## src/rtl/led_pkg.sv

```systemverilog
// Shared definitions for the LED PWM driver.
//   LED_NUM_DEFAULT / LED_PWM_BITS_DEFAULT : default channel count and duty width
//   duty_t                                 : duty value at the default width
//   led_gamma()                            : square-law brightness curve, used when
//                                            the design is built with LED_GAMMA_EN
package led_pkg;

   localparam int LED_NUM_DEFAULT      = 8;
   localparam int LED_PWM_BITS_DEFAULT = 8;
   localparam int LED_MAX_BITS         = 16;

   typedef logic [LED_PWM_BITS_DEFAULT-1:0] duty_t;

   // f(d) = (d*d) >> bits, with full scale mapped to full scale so that a
   // maximum duty request stays at maximum brightness.
   // d is zero-extended into the 16-bit argument; bits is the live duty width.
   function automatic logic [LED_MAX_BITS-1:0] led_gamma(
      input logic [LED_MAX_BITS-1:0] d,
      input int unsigned             bits
   );
      logic [2*LED_MAX_BITS-1:0] prod;
      logic [LED_MAX_BITS-1:0]   full;
      full = LED_MAX_BITS'((32'd1 << bits) - 32'd1);
      prod = {{LED_MAX_BITS{1'b0}}, d} * {{LED_MAX_BITS{1'b0}}, d};
      if (d == full) begin
         return full;
      end
      return LED_MAX_BITS'(prod >> bits);
   endfunction

endpackage

```

## src/rtl/led_pwm_channel.sv

```systemverilog
// One PWM channel: shadow duty register (host-written), active duty register
// (loaded only at the period boundary) and the registered LED output.
// Optional macro LED_GAMMA_EN: active <= led_gamma(shadow) instead of shadow.
// Ports:
//   clk, rst   clock, synchronous active-high reset
//   wr_stb     load shadow from wr_duty
//   wr_duty    duty value to store
//   boundary   last tick of the PWM period; shadow -> active
//   pwm_cnt    shared PWM counter
//   en         global output enable
//   led        registered PWM output
module led_pwm_channel
   import led_pkg::*;
#(
   parameter int PWM_BITS = LED_PWM_BITS_DEFAULT
) (
   input  logic                clk,
   input  logic                rst,
   input  logic                wr_stb,
   input  logic [PWM_BITS-1:0] wr_duty,
   input  logic                boundary,
   input  logic [PWM_BITS-1:0] pwm_cnt,
   input  logic                en,
   output logic                led
);

   logic [PWM_BITS-1:0] shadow;
   logic [PWM_BITS-1:0] active;
   logic [PWM_BITS-1:0] next_active;

`ifdef LED_GAMMA_EN
   always_comb begin
      next_active = PWM_BITS'(led_gamma(LED_MAX_BITS'(shadow), int unsigned'(PWM_BITS)));
   end
`else
   always_comb begin
      next_active = shadow;
   end
`endif

   // Active only changes at the boundary, so a period already in progress is
   // never cut short or stretched by a host write.
   always_ff @(posedge clk) begin
      if (rst) begin
         shadow <= '0;
         active <= '0;
         led    <= 1'b0;
      end else begin
         if (wr_stb) begin
            shadow <= wr_duty;
         end
         if (boundary) begin
            active <= next_active;
         end
         led <= en && (pwm_cnt < active);
      end
   end

endmodule

```

## src/rtl/led_pwm_driver.sv

```systemverilog
// Multi-channel LED brightness driver feeding the LED output IOBs.
// Host writes per-channel duty over a valid/ready port; each channel emits
// glitch-free PWM. Period = 2**PWM_BITS ticks, one tick every PRESCALE clocks.
// Optional macro LED_GAMMA_EN: applies a square-law curve to duty values.
// Ports:
//   clk, rst      clock, synchronous active-high reset
//   wr_valid      duty write request
//   wr_ready      write accept; low in reset and in the period-boundary cycle
//   wr_addr       channel index (indices >= NUM_LEDS are accepted and dropped)
//   wr_duty       requested duty
//   en            global output enable
//   leds          registered PWM outputs
//   period_start  one-cycle pulse aligned with pwm_cnt wrapping to 0
module led_pwm_driver
   import led_pkg::*;
#(
   parameter  int NUM_LEDS = LED_NUM_DEFAULT,
   parameter  int PWM_BITS = LED_PWM_BITS_DEFAULT,
   parameter  int PRESCALE = 64,
   localparam int AW       = (NUM_LEDS > 1) ? $clog2(NUM_LEDS) : 1
) (
   input  logic                clk,
   input  logic                rst,
   input  logic                wr_valid,
   output logic                wr_ready,
   input  logic [AW-1:0]       wr_addr,
   input  logic [PWM_BITS-1:0] wr_duty,
   input  logic                en,
   output logic [NUM_LEDS-1:0] leds,
   output logic                period_start
);

   localparam int               PS_W    = (PRESCALE > 1) ? $clog2(PRESCALE) : 1;
   localparam logic [PS_W-1:0]  PS_LAST = PS_W'(PRESCALE - 1);

   logic [PS_W-1:0]     prescaler;
   logic [PWM_BITS-1:0] pwm_cnt;
   logic                tick;
   logic                boundary;
   logic                wr_fire;
   logic                addr_ok;
   logic [NUM_LEDS-1:0] wr_stb;

   assign tick     = (prescaler == PS_LAST);
   assign boundary = tick && (pwm_cnt == '1);

   // Stalling writes during the boundary keeps a write from landing in the
   // same cycle that shadow is copied to active.
   assign wr_ready = !rst && !boundary;
   assign wr_fire  = wr_valid && wr_ready;
   assign addr_ok  = (int'(wr_addr) < NUM_LEDS);

   always_ff @(posedge clk) begin
      if (rst) begin
         prescaler    <= '0;
         pwm_cnt      <= '0;
         period_start <= 1'b0;
      end else begin
         prescaler    <= tick ? '0 : prescaler + 1'b1;
         if (tick) begin
            pwm_cnt <= pwm_cnt + 1'b1;
         end
         period_start <= boundary;
      end
   end

   for (genvar i = 0; i < NUM_LEDS; i++) begin : g_ch
      assign wr_stb[i] = wr_fire && addr_ok && (wr_addr == AW'(i));

      led_pwm_channel #(
         .PWM_BITS (PWM_BITS)
      ) u_ch (
         .clk      (clk),
         .rst      (rst),
         .wr_stb   (wr_stb[i]),
         .wr_duty  (wr_duty),
         .boundary (boundary),
         .pwm_cnt  (pwm_cnt),
         .en       (en),
         .led      (leds[i])
      );
   end

endmodule

```

## config.mk

```make
export PLATFORM = asap7
export DESIGN_NAME = led_pwm_driver
export DESIGN_NICKNAME = d
export VERILOG_FILES = /design/src/rtl/led_pkg.sv /design/src/rtl/led_pwm_channel.sv /design/src/rtl/led_pwm_driver.sv
export SDC_FILE = /design/constraint.sdc
export NUM_CORES = 1
export LEC_CHECK = 0
export ABC_CLOCK_PERIOD_IN_PS = 440
export CORE_MARGIN = 2.5
export CORE_UTILIZATION = 33
export CORNER = BC
export CTS_BUF_LIST = BUFx4_ASAP7_75t_R BUFx8_ASAP7_75t_R
export DETAILED_ROUTE_END_ITERATION = 12
export DONT_BUFFER_PORTS = 1
export PLACE_DENSITY = 0.55
export REMOVE_ABC_BUFFERS = 1
export SLEW_MARGIN = 5
export SYNTH_ARGS = -nofsm -noshare
export SYNTH_HDL_FRONTEND = slang
export SYNTH_SLANG_ARGS = --single-unit
```

## constraint.sdc

```tcl
# times in ps, capacitances in fF
create_clock -name clk -period 440 [get_ports clk]
set_clock_uncertainty 5 [all_clocks]
set_input_delay 132 -clock clk [delete_from_list [all_inputs] [get_ports clk]]
set_output_delay 132 -clock clk [all_outputs]
set_load 0.5 [all_outputs]
```

After elaboration in Yosys (flattened, before gate mapping)
Cells that the tools add are included.
- add/sub/neg operators: 2
- $lt $le $gt $ge: 8
- eq/ne operators: 9
- reduce and logical (&&, ||, !) cells: 23
- operators by type and width (cell ; count):
    < comparator 8 bit ; 8
    logical AND 1 bit ; 19
    equality test 3 bit (second input constant) ; 4
    adder 8 x 1 -> 8 bit (second input constant) ; 1
    equality test 8 bit (second input constant) ; 1
    adder 6 x 1 -> 6 bit (second input constant) ; 1
    equality test 3 x 2 -> 1 bit (second input constant) ; 2
    equality test 6 bit (second input constant) ; 1
    equality test 3 x 1 -> 1 bit (second input constant) ; 1
    logical NOT 3 bit ; 1
    logical NOT 1 bit ; 2
    OR reduction 2 bit ; 1
- register bits after elaboration: 151
- input bits: 15
- output and inout port bits: 10
- logic and storage cells: 69

Longest topological paths before layout
Gate-level depths: netlist (run 1).
- word-level depth: 6
- mapped depth: 8
- mapped depth without buffers: 5

Cells and area by module
Synthesis (run 1) repeated with hierarchy kept, for this count alone.
- cells, all modules: 764
- area total of the unflattened synthesis: 103.620 µm²
- modules (own cells, without submodules) (module ; instances ; cells each ; area an instance (µm²) ; seq. area each (µm²)):
    led_pwm_channel ; 8 ; 85 ; 11.635 ; 4.957
    led_pwm_driver ; 1 ; 84 ; 10.541 ; 4.374

Least setup slack after synthesis (run 1)
No wires, ideal clock.
- path kind: input to output
- from: input port rst
- to: output port wr_ready
- data arrival time: 223.4 ps
- data required time: 303.0 ps
- slack: 79.6 ps
- cell stages on the path: 6
- cell sequence: BUFx2 AO21x1 BUFx3 BUFx12f BUFx12f INVx1
- cells in the longest elaborated chain, start to end: 2
- ends and longest elaborated chain (what ; RTL line ; RTL):
    from (decl) ; led_pwm_driver.sv:23 ; input logic rst,
    logical NOT 1 bit ; led_pwm_driver.sv:49 ; assign wr_ready = !rst && !boundary;
    logical AND 1 bit ; led_pwm_driver.sv:49 ;
    to (decl) ; led_pwm_driver.sv:25 ; output logic wr_ready,
Every way passes these cells.

Worst setup path after layout (run 1)
- from: register pwm_cnt[4]
- to: output port wr_ready
- cells in the longest elaborated chain, start to end: 4
- ends and longest elaborated chain (what ; RTL line ; RTL):
    from (decl) ; led_pwm_driver.sv:37 ; logic [PWM_BITS-1:0] pwm_cnt;
    from (signal assigned) ; led_pwm_driver.sv:61 ; pwm_cnt <= pwm_cnt + 1'b1;
    equality test 8 bit ; led_pwm_driver.sv:45 ; assign boundary = tick && (pwm_cnt == '1);
    logical AND 1 bit ; led_pwm_driver.sv:45 ;
    logical NOT 1 bit ; led_pwm_driver.sv:49 ;
    logical AND 1 bit ; led_pwm_driver.sv:49 ;
Every way passes these cells.

==> flow_summary.toml, run 1 <==
[clock_network]
root_buffer = "BUFx4"
clk_path_buf_depth = 2
cts_sinks = 151
hold_buffers = 0
clkTransAtPathRegs_ps = 13
cts_buffers = 17
cts_setup_buffers = 0
cts_max_level = 4
clk_latency_ps = 58
cts_tree = "built"
cts_resized = 0

[sta]
timing.final.hold_violations = 0
max_freq_mhz = 2770
tightest_slew_ps = 179
grt_setup_unrepaired = "no"
final.setup.worst_slack_ps = 79.1
period_needed_ps = 361
hold_ws_ps = 29.0
fin_crit_sh_pct = 82.0
maxSlewViolCount = 0
relSlewSlack_pct = 43.9
setup_violations = 0

[critical_path]
slowest_stage = "DFFHQNx1"
worstSetupStartpointType = "register"
path_cells = "OR3x1 > NOR2x2 > AO21x2 > INVx1"
crit_path_max_fanout = 11
crit_path_end_kind = "output pin"
arrival_ps = 224
slowest_delay_ps = 70
worst-setup-path-type = "reg -> out"
required_ps = 303

[power_and_ir_drop]
combPwrFrac_pct = 3.2
p_int_mw = 0.758
sw_frac_of_total_pct = 23.2
total_leakage_power_nw = 59.1
vdd_drop_max_v = 0.00263
p_per_area_nw_per_um2 = 10000
clock_power_share_pct = 43.0
share_seq_of_total_power_pct = 53.8
p_switching_mw = 0.229

[drt]
m3_length_um = 881
vias = 5630
first_pass_iters = 4
wl_m2_um = 800
drc = 0
drt_iter0_drc = 111
antenna_left = 0
wl_um = 1830
viasPerCell = 7.77
wl_m4_um = 93
wire_per_inst_um = 2.52

[synth]
avgSynthCellArea_sq_um = 0.155
ys_seq_area_share_pct = 45.5
yosys_register_bits = 151
async_flop_share_pct = 0
synth_ff_type = "DFFHQNx1"
synth.distinct_cells = 37
synthCells = 623
ys_warn_count = 1
synthesis.area_sq_um = 96.8

[cells_and_area]
drive_gt1_share_pct = 29.5
area_delta_synth_final_pct = 1.90
nets = 603
diodes = 0
final_util_pct = 34.5
nFillCells = 1229

[floorplanning]
fp.dieH_um = 22.1
die_area_sq_um = 490
die_x_um = 22.1
initial_core_util_pct = 33.9
fp.coreArea_sq_um = 286
row_count = 62
io_pins = 25

[status]
status = "finished clean"

[grt]
grt_use_total_pct = 4.54
grt_max_degree = 66
grt-ovfl-total = 0
grt_pass1_vias = 5249
grt_pass1_wl_um = 2810

[placed_design]
place_congestion = 0.528
dp_hpwl_um = 1200
numPortBuffers = 0
pre_cts_ws_ps = 139

[hold_path]
hold_class = "reg -> reg"

[flow_run]
max-cap-violations = 0
[registers in the layout, summed over array words and instances, names as in the netlist]
name                   flops
g_ch.u_ch.led              8
g_ch.u_ch.next_active     64
prescaler                  6
period_start               1
pwm_cnt                    8
g_ch.u_ch.active          64
[routing by layer]
| layer | up-vias | part of all wire, % | track usage (%) |
|---|---|---|---|
| M4 | 36 | 5.1 | 1.40 |
| M2 | 3246 | 44 | 10.4 |
| M5 | 0 | 3.0 | 1.49 |
| M6 | 0 | 0 | 0 |
| M3 | 182 | 48 | 8.77 |
| M1 | 2166 | - | - |
| M7 | - | 0 | 0 |
[cell type report]
class                           count  area, sq um  area share (%)
Inverter                           38         1.66            1.69
Sequential cell                   151         44.0            44.6
Clock inverter                     11        0.889           0.902
Tap cell                          124         3.62            3.67
Timing Repair Buffer                5        0.554           0.562
Multi-Input combinational cell    375         44.3            45.0
Clock buffer                       21         3.53            3.58
[worst paths after layout]
kind              slack, ps                   startpoint                      to  cells past startpoint
hold / removal           29  g_ch[4].u_ch.next_active[4]  g_ch[4].u_ch.active[4]                      1
setup reg to reg        158                   pwm_cnt[4]  g_ch[1].u_ch.active[5]                      5
hold reg to reg          29  g_ch[4].u_ch.next_active[4]  g_ch[4].u_ch.active[4]                      1
setup / recovery         79                   pwm_cnt[4]                wr_ready                      4
[critical path: cells and delay by family, from the launching register on]
kind	cells	cell delay, ps
AND/OR/NAND/NOR	2	62
flip-flops	1	70
AO/OA/AOI/OAI	1	25
buffers and inverters	1	7
[per-stage QoR]
step / total power [mW] / instance area (sq um) / std cells / TNS [ps]
2_1_floorplan: 0.575 / 89.9 / 564 / -5378
3_3_place_gp: 0.580 / 94.2 / 693 / 0
3_5_place_dp: 0.580 / 94.2 / 693 / 0
4_1_cts: 0.993 / 98.6 / 725 / 0
5_1_grt: 1.01 / 98.6 / 725 / 0
6_report: 0.987 / 98.6 / 725 / 0
[synthesized netlist by cell type, types with 2 or more instances]
cell	n	area (sq um)
AO221x1	7	1.02
AND2x2	10	0.875
AO21x1	20	1.75
DFFHQNx1	151	44.0
OA21x2	4	0.408
OAI21x1	12	1.40
MAJx2	7	0.919
OR3x1	5	0.437
NAND2x1	72	6.30
AOI22x1	3	0.437
BUFx12f	10	2.62
OR2x2	8	0.700
BUFx6f	6	0.875
NOR2x1	7	0.612
AND3x1	5	0.437
OR4x1	3	0.306
XOR2x2	9	1.44
OA22x2	2	0.292
OA222x2	2	0.350
BUFx3	18	1.57
XNOR2x2	18	2.89
BUFx2	25	1.82
OR5x1	10	1.17
OAI22x1	67	9.77
AO22x1	15	1.97
AOI21x1	7	0.816
INVx1	38	1.66
OA211x2	73	8.51
[kinds of logic (layout without fill, tap and decap cells)]
kind of cell | Yosys count | after routing | synth area share [%]
compound gates | 213 | 213 | 27.8
flops | 151 | 151 | 45.5
simple gates | 127 | 127 | 12.3
buf+inv | 97 | 75 | 8.84
xor+xnor | 28 | 28 | 4.66
fa+ha+maj | 7 | 7 | 0.949
[cells in the final DEF (no fill, tap or decap), types with 8 or more instances in the layout]
cell type,instances
OA211x2,73
AO21x1,19
XOR2x2,9
DFFHQNx1,151
AND2x2,10
OAI22x1,67
AO22x1,15
BUFx8,19
NAND2x1,72
XNOR2x2,18
OAI21x1,12
INVx1,38
OR2x2,8
OR5x1,10
[power groups by stage]
stage                     registers, mW  logic, mW  clock network, mW
after global routing              0.531     0.0336              0.445
after floorplan                   0.548     0.0271                  0
final                             0.531     0.0319              0.424
after global placement            0.548     0.0316                  0
after CTS                         0.532     0.0321              0.430
after detailed placement          0.549     0.0319                  0
(Power assumes the default switching activity.)
==> run 2: changes to the inputs <==
- ABC_CLOCK_PERIOD_IN_PS: 440 -> 300
- PLACE_DENSITY: 0.55 -> 0.57
- clock period: 440 -> 300 ps (I/O delays scaled with it)
==> flow_summary.toml, run 2 (synthesized netlist as in run 1, its figures left out) <==
[status]
status = "finished clean"

[clock_network]
cts_tree = "built"
clk_path_buf_depth = 2
clkTransAtPathRegs_ps = 14
hold_buffers = 0
root_buffer = "BUFx4"
cts_buffers = 17
clk_latency_ps = 59
cts_sinks = 151
cts_max_level = 4

[grt]
grt_util_m3_pct = 9.33
grt_max_degree = 66
gr-usage-m4_pct = 1.69
grt-ovfl-total = 0
grt_use_total_pct = 4.79
grt_pass1_vias = 5272
grt_pass1_wl_um = 2930
use_m2_pct = 11.0
grt_busiest_layer = "M2"

[placed_design]
place_inst = 701
pre_cts_ws_ps = 47.4
place_congestion = 0.521
dp_hpwl_um = 1240
numPortBuffers = 0
postPlaceCellArea_sq_um = 94.9

[hold_path]
hold_class = "reg -> reg"
hp-start = "g_ch[1].u_ch.next_active[5]"
whs_path_depth = 1
min_to = "g_ch[1].u_ch.active[5]"

[critical_path]
worst-path-buf-inv = 1
slowest_stage = "OR5x2"
startpoint = "prescaler[1]"
critPathTopFamily = "simple AND/OR/NAND/NOR gates"
slowest_delay_ps = 50
worst-setup-path-type = "reg -> out"
rr_worst_depth = 5
crit_path_end_kind = "output pin"
required_ps = 205
worstReg2RegEnd = "g_ch[5].u_ch.next_active[7]"
worstSetupStartpointType = "register"
cp.depth = 4
crit_path_max_fanout = 5
rr_startpoint = "prescaler[1]"
arrival_ps = 194
rrSetupSlack_ps = 51
path_cells = "OR5x2 > NOR3x2 > AO21x2 > INVx1"

[floorplanning]
initial_core_util_pct = 33.9
io_pins = 25
die_area_sq_um = 490
fp.dieH_um = 22.1
die_x_um = 22.1
fp.coreArea_sq_um = 286
row_count = 62

[cells_and_area]
diodes = 0
drive_gt1_share_pct = 30.8
layout_common_cells = "DFFHQNx1, OA211x2, NAND2x1, OAI22x1, INVx1"
seq_area_sq_um = 44.0
area_delta_synth_final_pct = 2.89
mostFrequentLayoutCell = "DFFHQNx1"
nets = 615
nFillCells = 1245
final_area_sq_um = 99.6
multi_input_comb_area_sq_um = 44.3
stdcell_count = 735

[power_and_ir_drop]
share_seq_of_total_power_pct = 54.1
vdd_drop_max_v = 0.00331
p_per_area_nw_per_um2 = 14500
total_leakage_power_nw = 60.7
p_int_mw = 1.11
p_switching_mw = 0.336
clock_power_share_pct = 42.6
sw_frac_of_total_pct = 23.3
combPwrFrac_pct = 3.4

[sta]
maxSlewViolCount = 0
fin_crit_sh_pct = 96.2
final.setup.worst_slack_ps = 11.4
max_freq_mhz = 3470
grt_setup_unrepaired = "no"
tightest_slew_ps = 150
relSlewSlack_pct = 53.1
period_needed_ps = 289
setup_violations = 0
hold_ws_ps = 28.7
timing.final.hold_violations = 0

[drt]
viasPerCell = 7.95
wl_um = 1910
drc = 0
vias = 5841
first_pass_iters = 4
wire_per_inst_um = 2.60
antenna_left = 0
drt_iter0_drc = 193

[flow_run]
max-cap-violations = 0
[run 2: final cells by class]
cell class | count | share of cell area [%]
Timing Repair Buffer | 17 | 1.61
Sequential cell | 151 | 44.2
Clock inverter | 10 | 0.893
Tap cell | 124 | 3.63
Multi-Input combinational cell | 375 | 44.5
Inverter | 38 | 1.67
Clock buffer | 20 | 3.44
[run 2: per-layer routing]
layer	wire length, um	share of wire, %	up-vias
M7	0	0	-
M1	-	-	2187
M3	915	48	235
M4	133	6.9	27
M6	0	0	0
M5	44	2.3	0
M2	821	43	3392
[run 2: worst max path at each step]
| stage | endpoint |
|---|---|
| after floorplan | wr_ready |
| after global placement | g_ch[2].u_ch.next_active[4] |
| after detailed placement | g_ch[2].u_ch.next_active[5] |
| after CTS | wr_ready |
| after global routing | wr_ready |
| final | wr_ready |
[run 2: metrics by stage]
stage	utilization, %	power, mW	TNS (ps)
floorplan	-	0.844	-12011
global route	34.9	1.47	0
detailed placement	33.2	0.852	0
global placement	33.2	0.851	0
finish	34.9	1.44	0
CTS	34.8	1.45	0
[run 2: power by group through the flow]
| stage | sequential [mW] | clock [mW] | combinational (mW) |
|---|---|---|---|
| floorplan | 0.804 | 0 | 0.0397 |
| global placement | 0.804 | 0 | 0.0467 |
| detailed placement | 0.805 | 0 | 0.0473 |
| CTS | 0.779 | 0.620 | 0.0485 |
| global route | 0.779 | 0.643 | 0.0510 |
| finish | 0.779 | 0.614 | 0.0484 |
[run 2: worst register-to-register path: stages (launching register included)]
cell and delay (ps):
DFFHQNx1 46, OR5x2 50, NOR3x2 14, BUFx3 25, AO21x1 58, OA211x2 42
[run 2: repair_timing]
action	CTS	global route
setup buffers	2	2
pin swaps	0	0
setup endpoints to repair	1	1
resized for setup	0	1
==> run 3: changes to the inputs <==
- ABC_CLOCK_PERIOD_IN_PS: 300 -> 375
- PLACE_DENSITY: 0.57 -> 0.55
- clock period: 300 -> 375 ps (I/O delays scaled with it)
==> flow_summary.toml, run 3 (synthesized netlist as in run 1, its figures left out) <==
[status]
status = "finished clean"

[clock_network]
cts_setup_buffers = 0
root_buffer = "BUFx4"
hold_buffers = 0
cts_max_level = 4
cts_tree = "built"
clk_latency_ps = 58
clkTransAtPathRegs_ps = 13
cts_sinks = 151
clk_path_buf_depth = 2
cts_resized = 0
cts_buffers = 17

[drt]
wl_m2_um = 794
vias = 5624
wl_m4_um = 131
wl_um = 1860
antenna_left = 0
first_pass_iters = 4
drt_iter0_drc = 154
m3_length_um = 891
wire_per_inst_um = 2.57
drc = 0
viasPerCell = 7.75

[placed_design]
pre_cts_ws_ps = 98.1
numPortBuffers = 0
dp_hpwl_um = 1220
place_congestion = 0.534
postPlaceCellArea_sq_um = 94.3

[floorplanning]
initial_core_util_pct = 33.9
row_count = 62
fp.coreArea_sq_um = 286
fp.dieH_um = 22.1
die_x_um = 22.1
die_area_sq_um = 490
io_pins = 25

[grt]
grt-ovfl-total = 0
grt_pass1_vias = 5090
grt_use_total_pct = 4.65
grt_pass1_wl_um = 2860
grt_max_degree = 66

[power_and_ir_drop]
combPwrFrac_pct = 3.2
p_int_mw = 0.906
clock_power_share_pct = 43.0
power_mw = 1.16
vdd_drop_max_v = 0.00314
share_seq_of_total_power_pct = 53.8
total_leakage_power_nw = 59.3
p_per_area_nw_per_um2 = 11700
sw_frac_of_total_pct = 21.9
p_switching_mw = 0.253

[cells_and_area]
drive_gt1_share_pct = 29.6
final_area_sq_um = 98.8
area_delta_synth_final_pct = 2.03
mostFrequentLayoutCell = "DFFHQNx1"
layout_common_cells = "DFFHQNx1, OA211x2, NAND2x1, OAI22x1, INVx1"
diodes = 0
nets = 605

[sta]
hold_ws_ps = 28.7
tightest_slew_ps = 248
final.setup.worst_slack_ps = 36.6
relSlewSlack_pct = 22.4
timing.final.hold_violations = 0
period_needed_ps = 338
fin_crit_sh_pct = 90.2
max_freq_mhz = 2960
setup_violations = 0
maxSlewViolCount = 0
grt_setup_unrepaired = "no"

[critical_path]
arrival_ps = 221
worstSetupStartpointType = "register"
required_ps = 258
worst-setup-path-type = "reg -> out"
crit_path_max_fanout = 10
crit_path_end_kind = "output pin"

[flow_run]
max-cap-violations = 0

[hold_path]
hold_class = "reg -> reg"
## run 3: changes by cell type in the layout (fill, tap and decap cells not counted), sizes merged
cell	delta
INV	-2
BUF	-7
## run 3: power by group through the flow
stage                     clock [mW]  combinational [mW]  sequential (mW)
after floorplan                    0              0.0318            0.643
after global placement             0              0.0371            0.644
after detailed placement           0              0.0375            0.644
after CTS                      0.506              0.0378            0.624
after global routing           0.523              0.0395            0.623
final                          0.498              0.0374            0.624
## run 3: worst max-delay path: stages (launching register included)
cell and delay [ps]:
DFFHQNx1 67, OR4x1 41, NOR2x2 19, AO21x2 25
INVx1 7
## run 3: final cells by class
cell class | count | area, sq um
Inverter | 38 | 1.66
Tap cell | 124 | 3.62
Fill cell | 1236 | 187
Clock buffer | 23 | 3.88
Timing Repair Buffer | 7 | 0.671
Multi-Input combinational cell | 375 | 44.3
Sequential cell | 151 | 44.0
Clock inverter | 8 | 0.554
## run 3: per-stage QoR
stage / util (%) / setup TNS [ps] / instances
after detailed placement: 33.0 / 0 / 695
final: 34.6 / 0 / 726
after global routing: 34.6 / 0 / 726
after global placement: 33.0 / 0 / 695
after floorplan: - / -8419 / 564
after CTS: 34.6 / 0 / 726
## run 3: path summary, 6_finish.rpt
path	cells after the start	start	slack, ps	endpoint
min	1	g_ch[5].u_ch.next_active[3]	29	g_ch[5].u_ch.active[3]
min reg2reg	1	g_ch[5].u_ch.next_active[3]	29	g_ch[5].u_ch.active[3]
max reg2reg	5	pwm_cnt[5]	79	g_ch[6].u_ch.active[2]
max	4	pwm_cnt[7]	37	wr_ready
## run 3: layer usage
layer	vias up	share of wire, %	GRT usage [%]
M7	-	0	0
M6	0	0	0
M5	0	2.4	1.19
M4	33	7.0	1.74
M3	228	48	8.98
M2	3195	43	10.7
M1	2168	-	-
